==> config.mk <==
export PLATFORM = asap7
export DESIGN_NAME = fifo_push_arbiter
export DESIGN_NICKNAME = d
export VERILOG_FILES = /design/src/rtl/fifo_pkg.sv /design/src/rtl/rr_pick.sv /design/src/rtl/fifo_push_arbiter.sv
export SDC_FILE = /design/constraint.sdc
export NUM_CORES = 1
export LEC_CHECK = 0
export ABC_AREA = 1
export BUFFER_PORTS_ARGS = -buffer_cell BUFx2_ASAP7_75t_R
export CAP_MARGIN = 0
export CELL_PAD_IN_SITES_DETAIL_PLACEMENT = 1
export CELL_PAD_IN_SITES_GLOBAL_PLACEMENT = 1
export CORE_AREA = 0.5 0.5 5.7 5.9
export CORNER = BC
export DETAILED_ROUTE_END_ITERATION = 10
export DIE_AREA = 0 0 6.2 6.4
export GPL_TIMING_DRIVEN = 0
export PLACE_DENSITY = 0.8
export SETUP_SLACK_MARGIN = 15.0
export SLEW_MARGIN = 25
export SYNTH_ARGS = -nofsm -noshare
export SYNTH_HDL_FRONTEND = slang
export SYNTH_SLANG_ARGS = --single-unit
==> constraint.sdc <==
# times in ps, capacitances in fF
create_clock -name clk -period 148 [get_ports clk]
set_input_delay 14.8 -clock clk [delete_from_list [all_inputs] [get_ports clk]]
set_output_delay 14.8 -clock clk [all_outputs]
set_load 5 [all_outputs]
==> src/rtl/fifo_pkg.sv <==
`default_nettype none
// ============================================================================
//  Module      : fifo_pkg
//  Description : Shared constants, types and helpers for the FIFO blocks.
//                Defines the push-arbiter FSM states and the default sizing
//                of the write-port arbiter.
//  Revision    : 1.0 - initial release
// ============================================================================
package fifo_pkg;

  localparam logic TRUE  = 1'b1;
  localparam logic FALSE = 1'b0;

  // Default sizing of the push arbiter
  localparam int NUM_REQ   = 2;
  localparam int DATA_W    = 8;
  localparam int MAX_BURST = 4;

  // Index width, never narrower than one bit
  function automatic int idx_w(input int n);
    return (n > 1) ? $clog2(n) : 1;
  endfunction

  localparam int REQ_IDX_W   = idx_w(NUM_REQ);
  localparam int BURST_CNT_W = $clog2(MAX_BURST + 1);

  typedef enum logic [0:0] {
    IDLE = 1'b0,
    OWN  = 1'b1
  } arb_state_e;

  typedef logic [NUM_REQ-1:0]     req_vec_t;
  typedef logic [REQ_IDX_W-1:0]   req_idx_t;
  typedef logic [BURST_CNT_W-1:0] burst_cnt_t;

endpackage
`default_nettype wire

==> src/rtl/rr_pick.sv <==
`default_nettype none
// ============================================================================
//  Module      : rr_pick
//  Description : Combinational round-robin picker. Returns the first set bit
//                of req, scanning upward from start and wrapping modulo
//                NUM_REQ.
//  Ports       : req    [NUM_REQ-1:0] - request vector
//                start  [IDX_W-1:0]   - first index to examine
//                valid                - any request present
//                winner [IDX_W-1:0]   - index of the chosen requester
//                onehot [NUM_REQ-1:0] - one-hot form of winner
//  Revision    : 1.0 - initial release
// ============================================================================
module rr_pick
  import fifo_pkg::*;
#(
  parameter int NUM_REQ = fifo_pkg::NUM_REQ,
  parameter int IDX_W   = fifo_pkg::idx_w(NUM_REQ)
) (
  input  logic [NUM_REQ-1:0] req,
  input  logic [IDX_W-1:0]   start,
  output logic               valid,
  output logic [IDX_W-1:0]   winner,
  output logic [NUM_REQ-1:0] onehot
);

  logic [IDX_W-1:0] cand;

  // Scan from the farthest candidate to the nearest so the nearest hit
  // is the last one written and therefore wins.
  always_comb begin
    valid  = FALSE;
    winner = '0;
    onehot = '0;
    cand   = '0;
    for (int k = NUM_REQ - 1; k >= 0; k--) begin
      cand = IDX_W'((int'(start) + k) % NUM_REQ);
      if (req[cand]) begin
        valid        = TRUE;
        winner       = cand;
        onehot       = '0;
        onehot[cand] = 1'b1;
      end
    end
  end

endmodule
`default_nettype wire

==> src/rtl/fifo_push_arbiter.sv <==
`default_nettype none
// ============================================================================
//  Module      : fifo_push_arbiter
//  Description : Round-robin arbiter sharing the single FIFO write port among
//                NUM_REQ producers. A grant is sticky for up to MAX_BURST
//                accepted pushes, then rotates. Never pushes into a full FIFO.
//  Ports       : clk, rst                 - clock, sync active-high reset
//                req      [NUM_REQ-1:0]   - per-producer request
//                req_data [NUM_REQ*DATA_W-1:0] - packed producer data
//                full                     - FIFO full flag
//                push                     - FIFO write strobe
//                wdata    [DATA_W-1:0]    - FIFO write data
//                ack      [NUM_REQ-1:0]   - one-hot accept per producer
//                grant    [NUM_REQ-1:0]   - one-hot registered owner
//  Revision    : 1.0 - initial release
// ============================================================================
module fifo_push_arbiter
  import fifo_pkg::*;
#(
  parameter int NUM_REQ   = fifo_pkg::NUM_REQ,
  parameter int DATA_W    = fifo_pkg::DATA_W,
  parameter int MAX_BURST = fifo_pkg::MAX_BURST
) (
  input  logic                      clk,
  input  logic                      rst,
  input  logic [NUM_REQ-1:0]        req,
  input  logic [NUM_REQ*DATA_W-1:0] req_data,
  input  logic                      full,
  output logic                      push,
  output logic [DATA_W-1:0]         wdata,
  output logic [NUM_REQ-1:0]        ack,
  output logic [NUM_REQ-1:0]        grant
);

  localparam int IDX_W   = idx_w(NUM_REQ);
  localparam int BURST_W = $clog2(MAX_BURST + 1);
  localparam logic [BURST_W-1:0] BURST_LAST = BURST_W'(MAX_BURST - 1);
  localparam logic [IDX_W-1:0]   IDX_LAST   = IDX_W'(NUM_REQ - 1);

  arb_state_e          state_q,       state_d;
  logic [NUM_REQ-1:0]  grant_q,       grant_d;
  logic [BURST_W-1:0]  burst_cnt_q,   burst_cnt_d;
  logic [IDX_W-1:0]    last_winner_q, last_winner_d;

  logic [IDX_W-1:0]    pick_start;
  logic                pick_valid;
  logic [IDX_W-1:0]    pick_idx;
  logic [NUM_REQ-1:0]  pick_onehot;
  logic                owner_req;
  logic                release_own;

  // Accept only when the FIFO has room; reset suppresses the stale grant so
  // nothing is written during the reset cycle.
  always_comb begin
    ack = grant_q & req & {NUM_REQ{~full}} & {NUM_REQ{~rst}};
    push = |ack;
    wdata = '0;
    for (int i = 0; i < NUM_REQ; i++) begin
      if (ack[i]) begin
        wdata = wdata | req_data[i*DATA_W +: DATA_W];
      end
    end
  end

  assign grant = grant_q;

  // While owning, last_winner is the owner, so starting at last_winner+1
  // serves both the idle search and the re-arbitration that puts the owner
  // last.
  always_comb begin
    pick_start = (last_winner_q == IDX_LAST) ? '0 : last_winner_q + IDX_W'(1);
  end

  rr_pick #(
    .NUM_REQ (NUM_REQ),
    .IDX_W   (IDX_W)
  ) u_rr_pick (
    .req    (req),
    .start  (pick_start),
    .valid  (pick_valid),
    .winner (pick_idx),
    .onehot (pick_onehot)
  );

  always_comb begin
    owner_req   = |(grant_q & req);
    release_own = ~owner_req | (push & (burst_cnt_q == BURST_LAST));

    state_d       = state_q;
    grant_d       = grant_q;
    burst_cnt_d   = burst_cnt_q;
    last_winner_d = last_winner_q;

    unique case (state_q)
      IDLE: begin
        if (pick_valid) begin
          state_d       = OWN;
          grant_d       = pick_onehot;
          burst_cnt_d   = '0;
          last_winner_d = pick_idx;
        end
      end
      OWN: begin
        if (release_own) begin
          burst_cnt_d = '0;
          if (pick_valid) begin
            grant_d       = pick_onehot;
            last_winner_d = pick_idx;
          end else begin
            state_d = IDLE;
            grant_d = '0;
          end
        end else if (push) begin
          burst_cnt_d = burst_cnt_q + BURST_W'(1);
        end
      end
      default: begin
        state_d = IDLE;
        grant_d = '0;
      end
    endcase
  end

  always_ff @(posedge clk) begin
    if (rst) begin
      state_q       <= IDLE;
      grant_q       <= '0;
      burst_cnt_q   <= '0;
      last_winner_q <= IDX_LAST;
    end else begin
      state_q       <= state_d;
      grant_q       <= grant_d;
      burst_cnt_q   <= burst_cnt_d;
      last_winner_q <= last_winner_d;
    end
  end

endmodule
`default_nettype wire

==> asap7_excerpts/config.mk <==
# Excerpt of asap7/config.mk
# The design's config.mk overrides what is set with ?=.
export DONT_USE_CELLS          = *x1p*_ASAP7* *xp*_ASAP7*
export DONT_USE_CELLS          += SDF* ICG*
export IO_PLACER_H             ?= M4
export IO_PLACER_V             ?= M5
export PLACE_DENSITY ?= 0.60
export MIN_ROUTING_LAYER       ?= M2
export MIN_CLK_ROUTING_LAYER   ?= M4
export MAX_ROUTING_LAYER       ?= M7
==> asap7_excerpts/tech.lef <==
# Excerpt of asap7/lef/asap7_tech_1x_201209.lef
LAYER M2
  TYPE ROUTING ;
  DIRECTION HORIZONTAL ;
  WIDTH 0.018 ;
  PITCH 0.045 0.036 ;
END M2
LAYER M3
  TYPE ROUTING ;
  DIRECTION VERTICAL ;
  PITCH 0.036 ;
  WIDTH 0.018 ;
END M3
LAYER M4
  TYPE ROUTING ;
  DIRECTION HORIZONTAL ;
  PITCH 0.048 ;
  WIDTH 0.024 ;
END M4
LAYER M5
  TYPE ROUTING ;
  DIRECTION VERTICAL ;
  PITCH 0.048 ;
  WIDTH 0.024 ;
END M5
LAYER M6
  TYPE ROUTING ;
  DIRECTION HORIZONTAL ;
  PITCH 0.064 ;
  WIDTH 0.032 ;
END M6
LAYER M7
  TYPE ROUTING ;
  DIRECTION VERTICAL ;
  PITCH 0.064 ;
  WIDTH 0.032 ;
  TYPE ROUTING ;
  DIRECTION VERTICAL ;
END M7
# Excerpt of asap7/lef/asap7sc7p5t_28_R_1x_220121a.lef
SITE asap7sc7p5t
  CLASS CORE ;
  SIZE 0.054 BY 0.270 ;
END asap7sc7p5t
==> asap7_excerpts/setRC.tcl <==
# Excerpt of asap7/setRC.tcl
# kohm/um and fF/um, for estimates until the routed wires are extracted.
set_layer_rc -layer M2 -resistance 4.62311E-02 -capacitance 1.84542E-01
set_layer_rc -layer M3 -resistance 3.63251E-02 -capacitance 1.53955E-01
set_layer_rc -layer M4 -resistance 2.03083E-02 -capacitance 1.89434E-01
set_layer_rc -layer M5 -resistance 1.93005E-02 -capacitance 1.71593E-01
set_layer_rc -layer M6 -resistance 1.18619E-02 -capacitance 1.76146E-01
set_layer_rc -layer M7 -resistance 1.25311E-02 -capacitance 1.47030E-01
set_wire_rc -signal -resistance 3.23151E-02 -capacitance 1.73323E-01
set_wire_rc -clock -resistance 5.13971E-02 -capacitance 1.44549E-01
==> asap7_excerpts/cells.lib <==
/* An excerpt, not the whole library; the values are those that the flow read. It holds, for a
   selection of cell families, the type with the most instances after synthesis of run 1. It also
   covers part of the worst setup path after synthesis of run 1. Delay tables are given for some
   arcs of that path. Of an arc's conditions, only those that set its delay on the path are kept.
   All files have the units and conditions of the first. Other cells, attributes and tables are
   omitted. */
/* asap7/lib/NLDM/asap7sc7p5t_AO_RVT_FF_nldm_211120.lib.gz */
library (asap7sc7p5t_AO_RVT_FF_nldm_211120) {
  delay_model : table_lookup;
  capacitive_load_unit (1,ff);
  leakage_power_unit : "1pW";
  time_unit : "1ps";
  voltage_unit : "1V";
  nom_temperature : 0;
  nom_voltage : 0.77;
  operating_conditions (PVT_0P77V_0C) {
    process : 1;
    temperature : 0;
    voltage : 0.77;
  }
  lu_table_template (delay_template_7x7_x1) {
    variable_1 : input_net_transition;
    variable_2 : total_output_net_capacitance;
  }
  cell (AO32x1_ASAP7_75t_R) {
    area : 0.11664;
    leakage_power () {
      value : 81.0493;
    }
    pin (Y) {
      direction : output;
      function : "(A1 * A2 * A3) + (B1 * B2)";
      timing () {
        related_pin : "B2";
        timing_sense : positive_unate;
        timing_type : combinational;
        when : "(A1 * A2 * !A3 * B1)";
        cell_fall (delay_template_7x7_x1) {
          index_1 ("5, 10, 20, 40, 80, 160, 320");
          index_2 ("0.72, 1.44, 2.88, 5.76, 11.52, 23.04, 46.08");
          values ( \
            "20.9491, 23.4262, 27.5459, 34.786, 48.3803, 75.12, 128.402", \
            "22.3644, 24.8512, 28.9608, 36.2063, 49.8099, 76.5502, 129.833", \
            "25.5046, 27.9711, 32.1009, 39.3443, 52.9414, 79.6802, 132.964", \
            "31.3721, 33.835, 38.1096, 45.3074, 59.019, 85.7427, 139.036", \
            "39.7385, 42.3619, 46.6577, 54.0337, 67.7743, 94.5449, 147.815", \
            "51.5792, 54.4751, 58.9684, 66.4794, 79.9093, 106.959, 160.443", \
            "68.613, 71.9, 76.836, 84.6859, 98.4374, 125.059, 178.413" \
          );
        }
      }
    }
    pin (A1) {
      direction : input;
      capacitance : 0.555933;
      rise_capacitance : 0.551033;
      fall_capacitance : 0.555933;
    }
    pin (A2) {
      direction : input;
      capacitance : 0.469737;
      rise_capacitance : 0.469737;
      fall_capacitance : 0.466388;
    }
    pin (A3) {
      direction : input;
      capacitance : 0.517448;
      rise_capacitance : 0.517448;
      fall_capacitance : 0.513832;
    }
    pin (B1) {
      direction : input;
      capacitance : 0.485909;
      rise_capacitance : 0.485159;
      fall_capacitance : 0.485909;
    }
    pin (B2) {
      direction : input;
      capacitance : 0.443089;
      rise_capacitance : 0.443089;
      fall_capacitance : 0.437955;
    }
  }
}
/* asap7/lib/NLDM/asap7sc7p5t_OA_RVT_FF_nldm_211120.lib.gz */
library (asap7sc7p5t_OA_RVT_FF_nldm_211120) {
  cell (OAI21x1_ASAP7_75t_R) {
    area : 0.11664;
    leakage_power () {
      value : 91.5746;
    }
    pin (Y) {
      direction : output;
      function : "(!A1 * !A2) + (!B)";
    }
    pin (A1) {
      direction : input;
      capacitance : 1.23921;
      rise_capacitance : 1.23921;
      fall_capacitance : 1.22492;
    }
    pin (A2) {
      direction : input;
      capacitance : 1.07892;
      rise_capacitance : 1.07761;
      fall_capacitance : 1.07892;
    }
    pin (B) {
      direction : input;
      capacitance : 1.37889;
      rise_capacitance : 1.37827;
      fall_capacitance : 1.37889;
    }
  }
}
/* asap7/lib/NLDM/asap7sc7p5t_SIMPLE_RVT_FF_nldm_211120.lib.gz */
library (asap7sc7p5t_SIMPLE_RVT_FF_nldm_250407) {
  lu_table_template (delay_template_7x7) {
    variable_1 : input_net_transition;
    variable_2 : total_output_net_capacitance;
  }
  cell (NOR2x1_ASAP7_75t_R) {
    area : 0.08748;
    cell_leakage_power : 45.8729;
    leakage_power () {
      value : 45.8729;
    }
    pin (Y) {
      direction : output;
      function : "(!A * !B)";
    }
    pin (A) {
      direction : input;
      capacitance : 1.08944;
      rise_capacitance : 1.05275;
      fall_capacitance : 1.08944;
    }
    pin (B) {
      direction : input;
      capacitance : 1.10419;
      rise_capacitance : 1.10419;
      fall_capacitance : 1.10223;
    }
  }
  cell (NOR2x2_ASAP7_75t_R) {
    area : 0.1458;
    pin (Y) {
      direction : output;
      function : "(!A * !B)";
      timing () {
        related_pin : "A";
        timing_sense : negative_unate;
        timing_type : combinational;
        cell_fall (delay_template_7x7) {
          index_1 ("5, 10, 20, 40, 80, 160, 320");
          index_2 ("1.44, 2.88, 5.76, 11.52, 23.04, 46.08, 92.16");
          values ( \
            "6.93264, 8.73211, 12.1946, 18.9811, 32.4361, 59.2911, 112.931", \
            "8.44666, 10.2645, 13.7471, 20.5541, 34.041, 60.8854, 114.546", \
            "10.7156, 13.02, 16.8879, 23.7455, 37.2477, 64.1424, 117.774", \
            "13.7775, 16.8085, 21.8272, 29.9906, 43.7167, 70.5953, 124.258", \
            "17.9366, 21.8517, 28.4557, 39.1611, 55.9979, 83.5882, 137.283", \
            "23.6692, 28.6913, 37.2894, 51.4539, 73.5418, 107.884, 163.325", \
            "31.7071, 38.2692, 49.5177, 67.7089, 96.9505, 142.348, 211.687" \
          );
        }
      }
    }
    pin (A) {
      direction : input;
      capacitance : 2.10831;
      rise_capacitance : 2.03878;
      fall_capacitance : 2.10831;
    }
    pin (B) {
      direction : input;
      capacitance : 2.22658;
      rise_capacitance : 2.22658;
      fall_capacitance : 2.22236;
    }
  }
}
/* asap7/lib/NLDM/asap7sc7p5t_SEQ_RVT_FF_nldm_220123.lib */
library (asap7sc7p5t_SEQ_RVT_FF_nldm_220123) {
  cell (DFFHQNx1_ASAP7_75t_R) {
    area : 0.2916;
    leakage_power () {
      value : 150.698;
    }
    pin (QN) {
      direction : output;
      function : "IQN";
    }
    pin (CLK) {
      direction : input;
      capacitance : 0.52201;
      rise_capacitance : 0.517449;
      fall_capacitance : 0.52201;
    }
    pin (D) {
      direction : input;
      capacitance : 0.62135;
      rise_capacitance : 0.62135;
      fall_capacitance : 0.619256;
    }
    ff (IQN,IQNN) {
      clocked_on : "CLK";
      next_state : "!D";
    }
  }
}
---- The excerpt's cells in the synthesized netlist of run 1 ----
cells by type
  library cell      count  area of all instances (sq um)
  NOR2x1            13     1.137
  AO32x1            8      0.933
  DFFHQNx1          7      2.041
  OAI21x1           7      0.816
  NOR2x2            4      0.583
  other types (12)  30     2.668
  all cells         69     8.179

---- Slew, load and delay along the worst setup path after synthesis of run 1 ----
No wires, ideal clock.
launch
  kind .................................... flip-flop to output port
  launch clock arrival .................... 0.0 ps
arcs
  library cell  arc      transitions  input transition (ps)  fanout  load capacitance (fF)  cell delay (ps)
  DFFHQNx1      CLK->QN  rise->rise   0.0                    2       3.01                   41.4
  INVx3         A->Y     rise->fall   26.6                   3       7.17                   14.1
  NAND2x1       B->Y     fall->rise   17.7                   2       3.13                   17.1
  NOR2x2        A->Y     rise->fall   23.3                   9       8.50                   21.1
  AO32x1        B2->Y    fall->fall   27.9                   1       5.00                   39.8
end of the path
  arrival ................................. 133.5 ps
  data required time ...................... 133.2 ps
  slack ................................... -0.3 ps

==> impl_results.md, run 1 <==
- Die width: 6.20 µm
- Sequential fraction of design power: 34.6%
- DRT iter0 DRCs: 0
- Sw Pwr: 0.0000785 W
- #FFs+latches synth: 7
- Hold_buf cts: 0
- Starting Density: 31.1%
- Skew final: 1.25 ps
- CTS Sinks: 7
- Routed len/inst: 1.51 µm
- First-pass GRT wire length: 353 µm
- Reg2reg setup slack: -6 ps
- Commonest non-fill, non-tap cell in the layout: BUFx2
- Post-Route Utilization: 53.7%
- HP Start: req[0]
- Largest net degree at the start of global routing: 11
- Ant. Diodes: 0
- Pwr/cell area: 16600 nW/µm²
- CP Class: register to primary output
- CTS tree: done
- Maximum vdd drop: 4.20 mV
- Worst R2R Path Depth: 8
- Startpoint types: register
- DR pass1 iterations: 1
- Combinational power share: 38.7%
- Final setup TNS: -200 ps
- IO buf count: 33
- Core area: 26.3 µm²
- Violated checks: negative setup slack
- Area Growth Syn to Fin: 72.9%
- Cts bufs inserted: 3
- Most frequent cells in the layout: BUFx2 (25), BUFx6f (14), NOR2x1 (13)
- Pleak: 9.87 nW
- RSZ-0062 raised after global routing: true
- Share of cells above drive strength 1: 63.5%
- Worst-Skew Late Latency: 27 ps
- Vias in the first global route: 808
- I/O pins: 34
- Minimum clock period: 171 ps
- Status: finished, violations left
- Clock power share: 26.7%
- CP arrival: 156 ps
- Root buf cell: BUFx2
- P_int: 0.000156 W
- HP Class: primary input to register
- CTS max path bufs: 2
- Maximum achievable frequency: 5860 MHz
- Overall routing resource usage: 7.20%
- Syn. warnings: 1
- Final WL: 231 µm
- Cells after Synth: 69
- Slew Viols, Final: 0
- DR DRC count: 0
- Seq/Total Area, Yosys: 25.0%
- Grt ovf: 0
- Hold Path Cell Cnt: 2
- Mapped Nets: 90
- GPL Wtd Cong: 0.476
- Sw Share: 33.5%
- Worst-Margin Slew: 35.9 ps
- Syn avg cell area: 0.119 µm²
- FF-to-FF Start: grant[1]
- Final Setup Violations: 16
- PnR worst setup slack: -22.7 ps
- H-tree depth: 1
- Die Y: 6.40 µm
- DP HPWL: 167 µm
- Clk slew on worst S/H paths: 11 ps
- Final hold violation count: 0
- Reg2Reg Capture Point: last_winner_q
- Worst hold path endpoint: state_q
- Final net count: 137
- Die Area: 39.7 µm²
- Worst path required time: 133 ps
- Via Count: 817
- Crit. End Element: primary output
- Row Count: 19
- Antenna-violating nets left: 0
- Synth unique cells: 17
- Slew HR: 88.8%
- Via/cell ratio: 5.34
- Maxcap violations: 0
- Synth Cell Area: 8.18 µm²
- Peak fanout along the critical path: 4
- Tcrit/Tclk final: 115%
power groups by stage:
stage               clock [W]  combinational (W)  sequential, W
global placement            0          0.0000713      0.0000832
floorplan                   0          0.0000493      0.0000830
detailed placement          0          0.0000723      0.0000833
global route        0.0000672          0.0000946      0.0000814
CTS                 0.0000638          0.0000833      0.0000811
finish              0.0000625          0.0000908      0.0000811
cell usage after synthesis (all sizes together):
cell / instances / area share (%)
OA21: 3 / 3.7
NOR2: 17 / 21
BUF: 1 / 0.89
AND2: 1 / 1.1
NAND2: 5 / 5.3
OAI21: 7 / 10
AO21: 2 / 2.1
INV: 11 / 7.8
NAND3: 1 / 2.0
AOI21: 5 / 7.1
AND3: 1 / 2.5
DFFHQN: 7 / 25
AO32: 8 / 11
worst max-delay path, cell delays in order, from the launching register on:
cell,delay [ps]
DFFHQNx1,44
INVx3,9
NAND2x2,13
NOR2x1,15
AO32x2,31
BUFx6f,15
metrics by stage:
step | power, W | hold WS (ps) | setup slack [ps] | cells | instance area (µm²)
6_report | 0.000234 | 10.6 | -22.7 | 153 | 14.1
5_1_grt | 0.000243 | 10.2 | -27.9 | 153 | 14.1
4_1_cts | 0.000228 | 9.18 | -21.3 | 149 | 13.5
3_5_place_dp | 0.000156 | 40.3 | 3.23 | 140 | 12.0
3_3_place_gp | 0.000155 | 40.0 | 4.41 | 140 | 12.0
2_1_floorplan | 0.000132 | 20.9 | 6.32 | 69 | 8.49
cell type report:
class	count	area, µm²
fillers	193	12.2
multi-input cells	51	5.82
repair buffers	41	4.17
flip-flops and latches	7	2.04
well taps	38	1.11
inverters	11	0.642
clock buffers	4	0.292
plain buffers	1	0.0729
layer usage:
metal / share of wire (%) / global-route usage (%) / wire, µm / up-vias
M7: 0 / 0 / 0 / -
M6: 0 / 0 / 0 / 0
M5: 1.3 / 2.06 / 3 / 0
M4: 10 / 2.05 / 24 / 10
M3: 53 / 16.8 / 123 / 43
M2: 34 / 13.6 / 79 / 434
M1: - / - / - / 330
registers in the layout, indices dropped and copies added (netlist names):
register and flops:
grant 2, burst_cnt_q 3, last_winner_q 1, state_q 1
cell families (layout without fill, tap and decap cells):
| family | count (synthesis) | count (layout) | share of synthesized area [%] |
|---|---|---|---|
| flip-flops | 7 | 7 | 25.0 |
| buffers and inverters | 12 | 57 | 8.73 |
| AO/OA/AOI/OAI | 25 | 25 | 34.4 |
| AND/OR/NAND/NOR | 25 | 26 | 31.9 |
worst max-delay path by stage:
stage	startpoint	end	cells past startpoint	slack [ps]
finish	grant[0]	wdata[5]	5	-23
global route	grant[0]	wdata[3]	5	-28
CTS	grant[0]	wdata[5]	5	-21
detailed placement	grant[0]	wdata[4]	5	3
global placement	grant[0]	wdata[2]	5	4
floorplan	grant[0]	wdata[0]	4	6
what timing repair did:
| action | CTS | global route |
|---|---|---|
| pin swaps | 8 | 8 |
| resized for setup | 32 | 10 |
| hold endpoints to repair | 0 | 0 |
| gates cloned | 1 | 0 |
| setup buffers | 4 | 4 |
| setup endpoints to repair | 16 | 19 |
Note: power is estimated with default switching activity, not from simulation.
==> inputs of run 2 (changes only) <==
Settings changed: TNS_END_PERCENT set to 5.
==> impl_results.md, run 2 (same netlist as run 1, synthesis figures left out) <==
- PnR worst setup slack: -19.1 ps (was -22.7 ps)
- Pleak: 9.03 nW (was 9.87 nW)
- CP Class: register to primary output (unchanged)
- Maximum vdd drop: 4.14 mV (was 4.20 mV)
- Maxcap violations: 0 (unchanged)
- Startpoint types: register (unchanged)
- Slew HR: 89.4% (was 88.8%)
- Commonest non-fill, non-tap cell in the layout: BUFx2 (unchanged)
- Combinational power share: 36.0% (was 38.7%)
- Starting Density: 31.1% (unchanged)
- I/O pins: 34 (unchanged)
- Ant. Diodes: 0 (unchanged)
- Worst path required time: 133 ps (about the same)
- Sw Share: 34.3% (was 33.5%)
- HP Class: primary input to register (unchanged)
- Worst-Margin Slew: 34.0 ps (was 35.9 ps)
- Die width: 6.20 µm (unchanged)
- Minimum clock period: 167 ps (was 171 ps)
- RSZ-0062 raised after global routing: true (unchanged)
- Final net count: 134 (was 137)
- DRT iter0 DRCs: 8 (was 0)
- Die Y: 6.40 µm (unchanged)
- Maximum achievable frequency: 5980 MHz (was 5860 MHz)
- CTS Sinks: 7 (unchanged)
- Skew final: 1.48 ps (was 1.25 ps)
- Final WL: 201 µm (was 231 µm)
- Die Area: 39.7 µm² (unchanged)
- Worst hold path endpoint: state_q (unchanged)
- Overall routing resource usage: 6.68% (was 7.20%)
- Final hold violation count: 0 (unchanged)
- Clk slew on worst S/H paths: 12 ps (was 11 ps)
- Pwr/cell area: 16700 nW/µm² (was 16600 nW/µm²)
- Final Setup Violations: 14 (was 16)
- Slew Viols, Final: 0 (unchanged)
- IO buf count: 33 (unchanged)
- Via/cell ratio: 5.01 (was 5.34)
- Storage element area: 2.04 µm² (unchanged)
- Vias in the first global route: 790 (was 808)
- Status: finished, violations left (unchanged)
- DP HPWL: 167 µm (about the same)
- Via Count: 751 (was 817)
- First-pass GRT wire length: 327 µm (was 353 µm)
- DR pass1 iterations: 2 (was 1)
- FF-to-FF Start: grant[0] (was grant[1])
- Area Growth Syn to Fin: 65.8% (was 72.9%)
- Non-filler cells, final: 150 (was 153)
- CTS tree: done (unchanged)
- Top reg by flops: burst_cnt_q (unchanged)
- Reg2reg setup slack: -6 ps (about the same)
- Worst R2R Path Depth: 8 (unchanged)
- Violated checks: negative setup slack (unchanged)
- Grt ovf: 0 (unchanged)
- Reg2Reg Capture Point: grant[0] (was last_winner_q)
- Routed len/inst: 1.34 µm (was 1.51 µm)
- Antenna-violating nets left: 0 (unchanged)
- CTS max path bufs: 2 (unchanged)
- P_int: 0.000149 W (was 0.000156 W)
- Clock power share: 28.3% (was 26.7%)
- Root buf cell: BUFx2 (unchanged)
- Cts bufs inserted: 3 (unchanged)
- Worst-Skew Late Latency: 28 ps (was 27 ps)
- Crit. End Element: primary output (unchanged)
- Tcrit/Tclk final: 113% (was 115%)
- Max FFs per register: 3 (unchanged)
- CP arrival: 152 ps (was 156 ps)
- Sw Pwr: 0.0000778 W (was 0.0000785 W)
- Row Count: 19 (unchanged)
- Most frequent cells in the layout: BUFx2 (27), NOR2x1 (12), BUFx6f (9) (was BUFx2 (25), BUFx6f (14), NOR2x1 (13))
- GPL Wtd Cong: 0.474 (was 0.476)
- DR DRC count: 0 (unchanged)
- Largest net degree at the start of global routing: 11 (unchanged)
- Fill cells: 204 (was 193)
- H-tree depth: 1 (unchanged)
- Hold Path Cell Cnt: 2 (unchanged)
- Share of cells above drive strength 1: 63.4% (was 63.5%)
- Footprint of the multi-input gates: 5.88 µm² (was 5.82 µm²)
- Dpl cells: 140 (unchanged)
- HP Start: req[0] (unchanged)
- Core area: 26.3 µm² (unchanged)
- Sequential fraction of design power: 35.7% (was 34.6%)
- Pwr Total: 0.000227 W (was 0.000234 W)
- Peak fanout along the critical path: 5 (was 4)
run 2: changes by cell type in the layout (fill, tap and decap cells not counted), sizes merged:
cell	before	now
BUF	46	43
run 2: worst max-delay path, cell delays in order (launching register included):
cell and delay, ps:
DFFHQNx1 44, INVx3 9, NAND2x2 14, NOR2x2 12
AO32x2 29, BUFx6f 15
run 2: final cells by class:
class | count | area share (%)
Timing Repair Buffer | 38 | 26.0
Sequential cell | 7 | 15.1
Clock buffer | 4 | 2.15
Inverter | 11 | 4.73
Multi-Input combinational cell | 51 | 43.3
Tap cell | 38 | 8.17
Buffer | 1 | 0.538
run 2: what timing repair did:
item,in CTS,in global routing
pin swaps,17,8
setup endpoints to repair,15,18
resized for setup,27,3
setup buffers,4,1
hold buffers,0,0
cloned,1,0
run 2: per-stage QoR:
step / TNS, ps / worst slack, ps / utilization [%] / area (µm²) / hold slack, ps
6_report: -177 / -19.1 / 51.5 / 13.6 / 9.32
5_1_grt: -269 / -24.1 / 51.5 / 13.6 / 8.56
4_1_cts: -173 / -21.2 / 50.9 / 13.4 / 8.31
3_5_place_dp: 0 / 2.97 / 45.6 / 12.0 / 39.9
3_3_place_gp: 0 / 4.11 / 45.6 / 12.0 / 40.1
2_1_floorplan: 0 / 6.29 / - / 8.49 / 20.9
run 2: per-layer routing:
| metal | track usage (%) | routed length [µm] | vias to the layer above |
|---|---|---|---|
| M7 | 0 | 0 | - |
| M6 | 0 | 0 | 0 |
| M5 | 2.93 | 7 | 0 |
| M4 | 2.39 | 27 | 12 |
| M3 | 13.3 | 98 | 44 |
| M2 | 14.1 | 69 | 371 |
| M1 | - | - | 324 |
run 2: worst max path at each step:
stage                         from       end  cells after the start
after floorplan           grant[0]  wdata[0]                      4
after global placement    grant[0]  wdata[5]                      5
after detailed placement  grant[0]  wdata[4]                      5
after CTS                 grant[0]  wdata[3]                      5
after global routing      grant[0]  wdata[7]                      5
final                     grant[0]  wdata[7]                      5
run 2: power groups by stage:
stage | combinational, W | sequential (W) | clock [W]
6_report | 0.0000816 | 0.0000810 | 0.0000641
4_1_cts | 0.0000804 | 0.0000811 | 0.0000649
3_5_place_dp | 0.0000719 | 0.0000834 | 0
5_1_grt | 0.0000853 | 0.0000813 | 0.0000681
3_3_place_gp | 0.0000714 | 0.0000832 | 0
2_1_floorplan | 0.0000493 | 0.0000830 | 0
